==> src/rtl/sram_controller.sv <==
// SRAM controller: fills a 64-bit cache line from a 16-bit external SRAM
// (four halfword reads) and writes 32-bit words through as two halfwords.
module sram_controller (
  input  logic        clk,
  input  logic        rst,
  input  logic        MEM_R_EN,
  input  logic        MEM_W_EN,
  input  logic [31:0] address,
  input  logic [31:0] write_data,
  output logic [63:0] SRAM_read_data,
  output logic        SRAM_ready,
  output logic        freeze,
  output logic [17:0] SRAM_ADDR,
  input  logic [15:0] SRAM_DQ_in,
  output logic [15:0] SRAM_DQ_out,
  output logic        SRAM_DQ_oe,
  output logic        SRAM_WE_N
);

  localparam int unsigned ADDR_W    = 32;
  localparam int unsigned DATA_BASE = 1024;

  typedef enum logic [2:0] {
    IDLE = 3'd0,
    RD0  = 3'd1,
    RD1  = 3'd2,
    RD2  = 3'd3,
    RD3  = 3'd4,
    WR0  = 3'd5,
    WR1  = 3'd6,
    DONE = 3'd7
  } state_t;

  state_t             state;
  state_t             state_nxt;
  logic [ADDR_W-1:0]  addr_q;
  logic [31:0]        wdata_q;
  logic [ADDR_W-1:0]  da;
  logic               req;
  logic               unused_da_bits;

  // Offset into the data region; only bits [18:2] address the SRAM.
  assign da             = addr_q - ADDR_W'(DATA_BASE);
  assign unused_da_bits = ^{da[31:19], da[1:0]};
  assign req            = MEM_R_EN | MEM_W_EN;

  // State register.
  always_ff @(posedge clk) begin
    if (!rst) begin
      state <= IDLE;
    end else begin
      state <= state_nxt;
    end
  end

  // Next-state logic; reads take priority over writes on acceptance.
  always_comb begin
    state_nxt = state;
    unique case (state)
      IDLE: begin
        if (MEM_R_EN) begin
          state_nxt = RD0;
        end else if (MEM_W_EN) begin
          state_nxt = WR0;
        end
      end
      RD0:     state_nxt = RD1;
      RD1:     state_nxt = RD2;
      RD2:     state_nxt = RD3;
      RD3:     state_nxt = DONE;
      WR0:     state_nxt = WR1;
      WR1:     state_nxt = DONE;
      DONE:    state_nxt = IDLE;
      default: state_nxt = IDLE;
    endcase
  end

  // Output decode; the SRAM bus idles at address 0, not driven, strobe high.
  always_comb begin
    SRAM_ADDR   = '0;
    SRAM_DQ_out = '0;
    SRAM_DQ_oe  = 1'b0;
    SRAM_WE_N   = 1'b1;
    SRAM_ready  = 1'b0;
    freeze      = 1'b0;
    unique case (state)
      IDLE: freeze = req;
      RD0: begin
        freeze    = 1'b1;
        SRAM_ADDR = {da[18:3], 2'd0};
      end
      RD1: begin
        freeze    = 1'b1;
        SRAM_ADDR = {da[18:3], 2'd1};
      end
      RD2: begin
        freeze    = 1'b1;
        SRAM_ADDR = {da[18:3], 2'd2};
      end
      RD3: begin
        freeze    = 1'b1;
        SRAM_ADDR = {da[18:3], 2'd3};
      end
      WR0: begin
        freeze      = 1'b1;
        SRAM_ADDR   = {da[18:2], 1'b0};
        SRAM_DQ_out = wdata_q[15:0];
        SRAM_DQ_oe  = 1'b1;
        SRAM_WE_N   = 1'b0;
      end
      WR1: begin
        freeze      = 1'b1;
        SRAM_ADDR   = {da[18:2], 1'b1};
        SRAM_DQ_out = wdata_q[31:16];
        SRAM_DQ_oe  = 1'b1;
        SRAM_WE_N   = 1'b0;
      end
      DONE:    SRAM_ready = 1'b1;
      default: ;
    endcase
  end

  // Request latch and line assembly from the four captured halfwords.
  always_ff @(posedge clk) begin
    if (!rst) begin
      addr_q         <= '0;
      wdata_q        <= '0;
      SRAM_read_data <= '0;
    end else begin
      if (state == IDLE && req) begin
        addr_q  <= address;
        wdata_q <= write_data;
      end
      unique case (state)
        RD0:     SRAM_read_data[47:32] <= SRAM_DQ_in;
        RD1:     SRAM_read_data[63:48] <= SRAM_DQ_in;
        RD2:     SRAM_read_data[15:0]  <= SRAM_DQ_in;
        RD3:     SRAM_read_data[31:16] <= SRAM_DQ_in;
        default: ;
      endcase
    end
  end

endmodule

==> config.mk <==
export PLATFORM = asap7
export DESIGN_NAME = sram_controller
export DESIGN_NICKNAME = d
export VERILOG_FILES = /design/src/rtl/sram_controller.sv
export SDC_FILE = /design/constraint.sdc
export NUM_CORES = 1
export LEC_CHECK = 0
export ABC_CLOCK_PERIOD_IN_PS = 290
export BUFFER_PORTS_ARGS = -buffer_cell BUFx2_ASAP7_75t_R
export CORE_MARGIN = 2
export CORE_UTILIZATION = 39
export CORNER = BC
export CTS_CLUSTER_DIAMETER = 50
export CTS_CLUSTER_SIZE = 10
export DETAILED_ROUTE_END_ITERATION = 7
export PLACE_DENSITY = 0.66
export SETUP_SLACK_MARGIN = 5.0
export SKIP_CTS_REPAIR_TIMING = 1
export SLEW_MARGIN = 20
export SYNTH_ARGS = -nofsm -noshare
export SYNTH_HDL_FRONTEND = slang
export SYNTH_SLANG_ARGS = --single-unit
==> constraint.sdc <==
# times in ps, capacitances in fF
create_clock -name clk -period 290 [get_ports clk]
set_input_delay 29 -clock clk [delete_from_list [all_inputs] [get_ports clk]]
set_output_delay 29 -clock clk [all_outputs]
set_load 2 [all_outputs]
==> results of run 1 <==
-- layout by cell type, fill, tap and decap left out, drive strengths merged --
master	netlist	routed
BUF	54	326
INV	117	124
DFFHQN	116	116
OA211	115	115
AO21	66	66
OR3	51	51
OAI22	16	16
AND3	13	13
OA21	9	9
NAND2	7	7
NOR2	6	6
AND2	5	5
AOI21	4	4
AND4	3	3
XNOR2	3	3
NAND3	1	1
AND5	1	1
MAJ	1	1
OAI21	1	1
OR2	1	1
CKINVDC	0	1
-- worst paths after layout --
check / from / end / slack, ps / cells past startpoint
min: SRAM_DQ_in[5] / SRAM_read_data[5]$_SDFFE_PN0P_ / 3 / 3
min reg2reg: SRAM_read_data[36]$_SDFFE_PN0P_ / SRAM_read_data[36]$_SDFFE_PN0P_ / 52 / 2
max reg2reg: state[2]$_SDFFE_PN0P_ / SRAM_read_data[62]$_SDFFE_PN0P_ / 38 / 4
max: state[2]$_SDFFE_PN0P_ / SRAM_ADDR[1] / 12 / 4
-- cells in the mapped netlist --
cell type,count
OA211x2,115
NOR2x1,5
NAND3x1,1
BUFx2,37
AOI21x1,4
OAI22x1,16
NOR2x2,1
XNOR2x2,3
OR2x2,1
AND3x1,12
INVx1,115
OR3x1,51
BUFx3,10
BUFx12f,3
AND3x4,1
INVx2,2
AND4x1,3
NAND2x1,3
NAND2x2,4
MAJx2,1
OAI21x1,1
AND2x2,5
AND5x1,1
BUFx6f,3
OA21x2,9
DFFHQNx1,116
BUFx4f,1
AO21x1,66
-- flip-flops by register name (all words and copies together), names as in the netlist --
register	flops
wdata_q	32
addr_q	17
SRAM_read_data	64
state	3
-- critical path, cell delays in order, from the launching register on --
cell and delay, ps:
DFFHQNx1 57, BUFx3 46, NAND2x2 46, OAI21x1 13, BUFx2 18
-- kinds of logic after synthesis --
kind of cell	synth area share
xor+xnor	0.00635
buf+inv	0.133
flops	0.446
compound gates	0.304
fa+ha+maj	0.00173
simple gates	0.109
-- stage by stage --
| stage | setup TNS [ps] | hold slack (ps) | cell area (µm²) | worst slack [ps] | std cells |
|---|---|---|---|---|---|
| finish | 0 | 3.13 | 103 | 12.4 | 972 |
| global route | -0.236 | 0.412 | 103 | -0.236 | 972 |
| CTS | -13.1 | -14.4 | 93.8 | -13.1 | 850 |
| detailed placement | 0 | 51.2 | 87.2 | 34.8 | 818 |
| global placement | 0 | 51.5 | 87.2 | 39.1 | 818 |
| floorplan | 0 | 40.1 | 75.8 | 109 | 590 |
-- report_power, final --
group          total, µW  internal (µW)  leakage [µW]  switching, µW
logic                583            303        0.0395            280
registers            780            733        0.0189           47.0
clock network        863            569       0.00609            294
-- layout make-up --
type | instances | area (µm²) | share of cell area
clock buffer | 24 | 5.58 | 0.0543
clock inverter | 8 | 1.04 | 0.0101
inverter | 117 | 5.15 | 0.0500
multi-input combinational | 303 | 32.0 | 0.311
sequential | 116 | 33.8 | 0.329
tap | 102 | 2.97 | 0.0289
timing repair buffer | 302 | 22.3 | 0.217
-- metal layers --
layer	part of all wire	wire (µm)	GRT usage
M2	0.37	794	0.164
M3	0.44	944	0.130
M4	0.14	307	0.0523
M5	0.040	85	0.0255
M6	0	0	0
M7	0	0	0
==> results.toml, run 1 <==
[route]
first_iter_violations = 217
routedWlPerCell_um = 2.19
dr_total_vias = 6474
drtAntennaViolNets = 0
drt_wl_total_mm = 2.13
viasPerCell = 6.66
drt-pass1-iter-count = 3
drc = 0

[layout]
final_nets = 941
syn2layout_area_growth_pct = 35.8
layout-drive-gt1-share = 0.551
antenna_cells = 0
utilization = 0.538
fillers = 957

[pwr]
irDropWorstVdd_mv = 5.98
powerDensity_nw_per_um2 = 21600
power_leakage_uw = 0.0644
p_total_uw = 2230

[sta]
slew_viol_final = 0
slew_headroom = 0.582
period_needed_ps = 278
fmax_ghz = 3.60
finalSetupViolCount = 0
hold_viol = 0
period_share = 0.957
tightestPinTransition_ps = 134
rsz0062_at_grt = "yes"
fin_worst_skew_ps = 3.21

[clock_network]
clockBufferDepth = 2
cts_tree = "done"
clk_pin_slew_ps = 13
ctsRootBufferMaster = "BUFx4"
clk_latency_ps = 60
h-tree-depth = 4
clock_sinks = 116
numCtsBuffers = 17

[floorplan]
die_area_um2 = 322
num_rows = 51
boundaryPins = 186
initial_core_util = 0.397
die_h_um = 17.9
core_region_area_um2 = 191
die_width_um = 17.9

[yosys]
syn_avg_cell_area_um2 = 0.128
synth.largest_area_cell = "DFFHQNx1"
synth.top_cell.area_share = 0.446
netlist_area_um2 = 75.8
yosys_register_bits = 116
seq_area_frac_synth = 0.446
ys_types = 28
synthCells = 590
synthTopCellsByArea = "DFFHQNx1 45%, OA211x2 18%, AO21x1 7.6%"
yosysWarnings = 1
synth_fp_nets = 674

[global_route]
grt_pass1_wl_mm = 3.08
grt_pass1_vias = 5508
grt_use_total = 0.0753
grt_max_degree = 50
overflow = 0

[job]
cap_violations = 0

[critical_path]
path_max_fanout = 38
cp_data_arrival_time_ps = 249
path_class = "reg -> out"
required_ps = 261
cp-end-kind = "output pin"
critPathLaunchType = "flip-flop"

[placement]
gp_congestion = 0.564
dp_hpwl_mm = 1.49
io_buffers = 170

[status]
status = "completed"

[min_path]
min_path_type = "in -> reg"
Power figures use the tool's default switching activity.
==> run 2: changes to the inputs <==
--- a/config.mk
+++ b/config.mk
@@ -5,7 +5,7 @@
 export SDC_FILE = /design/constraint.sdc
 export NUM_CORES = 1
 export LEC_CHECK = 0
-export ABC_CLOCK_PERIOD_IN_PS = 290
+export ABC_CLOCK_PERIOD_IN_PS = 343
 export BUFFER_PORTS_ARGS = -buffer_cell BUFx2_ASAP7_75t_R
 export CORE_MARGIN = 2
 export CORE_UTILIZATION = 39
@@ -14,6 +14,7 @@
 export CTS_CLUSTER_SIZE = 10
 export DETAILED_ROUTE_END_ITERATION = 7
 export PLACE_DENSITY = 0.66
+export REMOVE_ABC_BUFFERS = 1
 export SETUP_SLACK_MARGIN = 5.0
 export SKIP_CTS_REPAIR_TIMING = 1
 export SLEW_MARGIN = 20
==> constraint.sdc (replaced) <==
# times in ps, capacitances in fF
create_clock -name clk -period 343 [get_ports clk]
set_input_delay 34.3 -clock clk [delete_from_list [all_inputs] [get_ports clk]]
set_output_delay 34.3 -clock clk [all_outputs]
set_load 2 [all_outputs]
==> run 2 against run 1 <==
Net effect:
- worst hold slack gained 0.12 ps
- sequential share of layout area grew 1.9 points
- clock skew is essentially flat
- sequential power shrank 15%
- largest cell class unchanged
- global-route usage shrank 0.089 points
- worst setup slack gained 19 ps
- highest routed layer unchanged
==> results.toml, run 2 (synthesis results as in run 1) <==
[clock_network]
h-tree-depth = 4
clk_pin_slew_ps = 10
ctsRootBufferMaster = "BUFx4"
clk_latency_ps = 60
clock_sinks = 116
numCtsBuffers = 17
cts_tree = "done"
clockBufferDepth = 2

[layout]
multiInputGateArea_um2 = 31.9
final-seq-area_um2 = 33.8
layout-drive-gt1-share = 0.514
final_cell_mix = "239 x BUFx2, 116 x DFFHQNx1, 115 x INVx1, 115 x OA211x2, 66 x AO21x1"
antenna_cells = 0
reg.largest.list = "SRAM_read_data (64), wdata_q (32), addr_q (17)"
final_nets = 882
final_common_cell = "BUFx2"
largest_reg_flops = 64
fillers = 959
regMostFlops = "SRAM_read_data"
stdcell_count = 913
syn2layout_area_growth_pct = 28.2
utilization = 0.508

[critical_path]
path_class = "reg -> out"
crit_path_start = "state[0]$_SDFFE_PN0P_"
endpoint = "SRAM_ADDR[1]"
r2r_end = "wdata_q[27]$_SDFFE_PN0P_"
cp-end-kind = "output pin"
r2r_cells = 3
critPathLaunchType = "flip-flop"
required_ps = 309
path_max_fanout = 18
reg2reg_slack_ps = 61
cp_data_arrival_time_ps = 277
rr_startpoint = "state[0]$_SDFFE_PN0P_"

[floorplan]
core_region_area_um2 = 191
num_rows = 51
initial_core_util = 0.397
boundaryPins = 186
die_h_um = 17.9
die_width_um = 17.9
die_area_um2 = 322

[sta]
tightestPinTransition_ps = 159
rsz0062_at_grt = "no"
finalSetupTns_ps = 0
setup_slack_ps = 31.6
slew_headroom = 0.505
fmax_ghz = 3.21
period_needed_ps = 311
fin_worst_skew_ps = 3.17
finalSetupViolCount = 0
slew_viol_final = 0
period_share = 0.908
hold_viol = 0

[route]
viasPerCell = 6.87
routedWlPerCell_um = 2.27
drtAntennaViolNets = 0
dr_total_vias = 6274
first_iter_violations = 135
drt-pass1-iter-count = 4
drc = 0
drt_wl_total_mm = 2.08

[placement]
dp_hpwl_mm = 1.46
gp_congestion = 0.556
io_buffers = 170
placed_cells = 816
dp_slack_ps = 78.9

[pwr]
irDropWorstVdd_mv = 4.54
power_leakage_uw = 0.0604
powerDensity_nw_per_um2 = 18100

[min_path]
min_path_type = "in -> reg"

[global_route]
grt_pass1_vias = 5594
grt_pass1_wl_mm = 3.05
grt_use_total = 0.0744
grt_max_degree = 52
overflow = 0

[job]
cap_violations = 0

[status]
status = "completed"
run 2: how the worst min path moves through the flow:
stage | to | start | depth (start not counted) | slack, ps
after detailed placement | SRAM_read_data[44]$_SDFFE_PN0P_ | SRAM_read_data[44]$_SDFFE_PN0P_ | 2 | 51
after global placement | SRAM_read_data[55]$_SDFFE_PN0P_ | SRAM_read_data[55]$_SDFFE_PN0P_ | 2 | 51
after global routing | wdata_q[11]$_SDFFE_PN0P_ | write_data[11] | 3 | 1
final | state[2]$_SDFFE_PN0P_ | MEM_W_EN | 3 | 3
after CTS | wdata_q[18]$_SDFFE_PN0P_ | write_data[18] | 2 | -9
after floorplan | state[2]$_SDFFE_PN0P_ | rst | 1 | 35
run 2: per-stage QoR:
step | hold slack (ps) | total power (µW) | area (µm²)
2_1_floorplan | 34.5 | 998 | 70.9
3_3_place_gp | 51.3 | 1120 | 87.0
3_5_place_dp | 51.2 | 1130 | 87.0
4_1_cts | -8.58 | 1750 | 92.4
5_1_grt | 1.21 | 1810 | 97.1
6_report | 3.26 | 1760 | 97.1
run 2: per-layer routing:
metal	up-vias	wire length, µm	GRT usage
M1	2443	-	-
M5	0	72	0.0206
M7	-	0	0
M3	442	893	0.133
M2	3304	805	0.158
M6	0	0	0
M4	85	303	0.0556
run 2: power by group:
group	internal (µW)	switching, µW
combinational	237	231
sequential	620	41.5
clock	408	221
run 2: layout make-up:
class,count,share of cell area
clock buffers,27,0.0518
clock inverters,5,0.00405
inverters,117,0.0530
multi-input cells,303,0.328
flip-flops and latches,116,0.348
well taps,102,0.0306
repair buffers,243,0.184
run 2: critical path, stage by stage, from the launching register on:
cell and delay [ps]:
DFFHQNx1 71, NOR2x2 45, NAND2x1 61, OAI21x1 16, BUFx2 20
==> run 3: changes to the inputs <==
--- a/config.mk
+++ b/config.mk
@@ -14,6 +14,7 @@
 export CTS_CLUSTER_SIZE = 10
 export DETAILED_ROUTE_END_ITERATION = 7
 export PLACE_DENSITY = 0.66
+export RECOVER_POWER = 100
 export REMOVE_ABC_BUFFERS = 1
 export SETUP_SLACK_MARGIN = 5.0
 export SKIP_CTS_REPAIR_TIMING = 1
==> run 3 against run 2 <==
Net effect:
- total power down 0.10%
- sequential power barely moved
- combinational power about the same
- final area decreased by 0.35%
- highest routed layer unchanged
- utilization fell by 0.18 points
- critical path type unchanged
- non-clock buffer count did not move
- fmax shrank 0.58%
==> results.toml, run 3 (synthesis results as in run 1) <==
[layout]
fin_area_um2 = 96.8
regMostFlops = "SRAM_read_data"
fillers = 966
final_common_cell = "BUFx2"
utilization = 0.507
syn2layout_area_growth_pct = 27.8
largest_reg_flops = 64
final_cell_mix = "241 x BUFx2, 117 x INVx1, 116 x DFFHQNx1, 115 x OA211x2, 66 x AO21x1"
reg.largest.list = "SRAM_read_data (64), wdata_q (32), addr_q (17)"
layout-drive-gt1-share = 0.508
antenna_cells = 0
final_nets = 882
stdcell_count = 913

[critical_path]
worstPathCellList = "BUFx2 > NAND2x1 > AND2x2 > BUFx2"
path_max_fanout = 21
r2r_end = "wdata_q[27]$_SDFFE_PN0P_"
reg2reg_slack_ps = 40
rr_startpoint = "state[0]$_SDFFE_PN0P_"
crit_top_cell = "BUFx2"
critical_path_buf_inv_count = 2
cpPeakStageDelay_ps = 64
cp_data_arrival_time_ps = 279
r2r_cells = 3
path_class = "reg -> out"
required_ps = 309
critPathLaunchType = "flip-flop"
cp-end-kind = "output pin"
crit_family = "simple AND/OR/NAND/NOR gates"
slowest_stage = "NAND2x1"

[sta]
fin_worst_skew_ps = 3.21
period_share = 0.913
rsz0062_at_grt = "no"
fmax_ghz = 3.19
slew_headroom = 0.477
finalSetupTns_ps = 0
finalSetupViolCount = 0
tightestPinTransition_ps = 167
hold_viol = 0
period_needed_ps = 313
slew_viol_final = 0

[min_path]
min_to = "state[2]$_SDFFE_PN0P_"
min_path_type = "in -> reg"
worstHoldStart = "MEM_W_EN"
hold_depth = 3

[job]
cap_violations = 0

[floorplan]
boundaryPins = 186
core_region_area_um2 = 191
die_h_um = 17.9
initial_core_util = 0.397
num_rows = 51
die_area_um2 = 322
die_width_um = 17.9

[clock_network]
cts_tree = "done"
clk_pin_slew_ps = 10
clk_latency_ps = 61
ctsRootBufferMaster = "BUFx4"
clock_sinks = 116
h-tree-depth = 4
clockBufferDepth = 2
numCtsBuffers = 17

[pwr]
irDropWorstVdd_mv = 4.54
powerDensity_nw_per_um2 = 18200
p_total_uw = 1760
power_leakage_uw = 0.0600

[route]
first_iter_violations = 185
drt_wl_total_mm = 2.08
drc = 0
drtAntennaViolNets = 0
routedWlPerCell_um = 2.27
drt-pass1-iter-count = 4
dr_total_vias = 6264
viasPerCell = 6.86

[placement]
gp_congestion = 0.556
io_buffers = 170
placed_cells = 816
dp_hpwl_mm = 1.46
placed_area_um2 = 87.0

[status]
status = "completed"

[global_route]
grt_pass1_vias = 5594
grt_pass1_wl_mm = 3.05
grt_max_degree = 52
grt_use_total = 0.0744
overflow = 0
## run 3: cell count changes in the layout (fill, tap and decap cells not counted)
cell     previous run  this run
NAND2x1             3         6
INVx2               2         0
BUFx3               7         5
AND3x4              1         0
NAND2x2             4         1
INVx1             115       117
BUFx2             239       241
AND3x2              0         1
## run 3: power breakdown
group,total (µW),switching (µW),internal (µW)
registers,661,41.0,620
clock network,630,222,408
logic,466,229,237
## run 3: how the worst max path moves through the flow
stage                                startpoint  cells past startpoint  slack (ps)                  endpoint
after detailed placement  state[0]$_SDFFE_PN0P_                      3          79  wdata_q[27]$_SDFFE_PN0P_
final                     state[1]$_SDFFE_PN0P_                      4          30              SRAM_ADDR[0]
after global placement    state[0]$_SDFFE_PN0P_                      3          83  wdata_q[29]$_SDFFE_PN0P_
after global routing      state[1]$_SDFFE_PN0P_                      4          19              SRAM_ADDR[0]
after floorplan           state[2]$_SDFFE_PN0P_                      3          50   addr_q[10]$_SDFFE_PN0P_
after CTS                 state[0]$_SDFFE_PN0P_                      4          28              SRAM_ADDR[1]
## run 3: layout make-up
cell class | count | area [µm²] | share of cell area
clock buffers | 27 | 5.03 | 0.0520
well taps | 102 | 2.97 | 0.0307
inverters | 117 | 5.12 | 0.0529
flip-flops and latches | 116 | 33.8 | 0.349
clock inverters | 5 | 0.394 | 0.00407
multi-input cells | 303 | 31.6 | 0.327
repair buffers | 243 | 17.9 | 0.184
## run 3: metal layers
layer  GRT usage  wire (µm)  vias up
M6             0          0        0
M4        0.0556        298       80
M7             0          0        -
M2         0.158        808     3290
M3         0.133        897      451
M5        0.0206         71        0
M1             -          -     2443
## run 3: through the flow
stage	hold slack, ps	setup slack, ps
CTS	-8.58	27.9
global route	1.21	18.9
finish	3.19	29.8
floorplan	34.5	50.5
global placement	51.3	83.3
detailed placement	51.2	78.9
## run 3: worst reg2reg max path: cells and delay by family (launching register included)
family,cells,stage delay (ps)
AO/OA/AOI/OAI,1,65
AND/OR/NAND/NOR,2,162
flip-flops,1,65
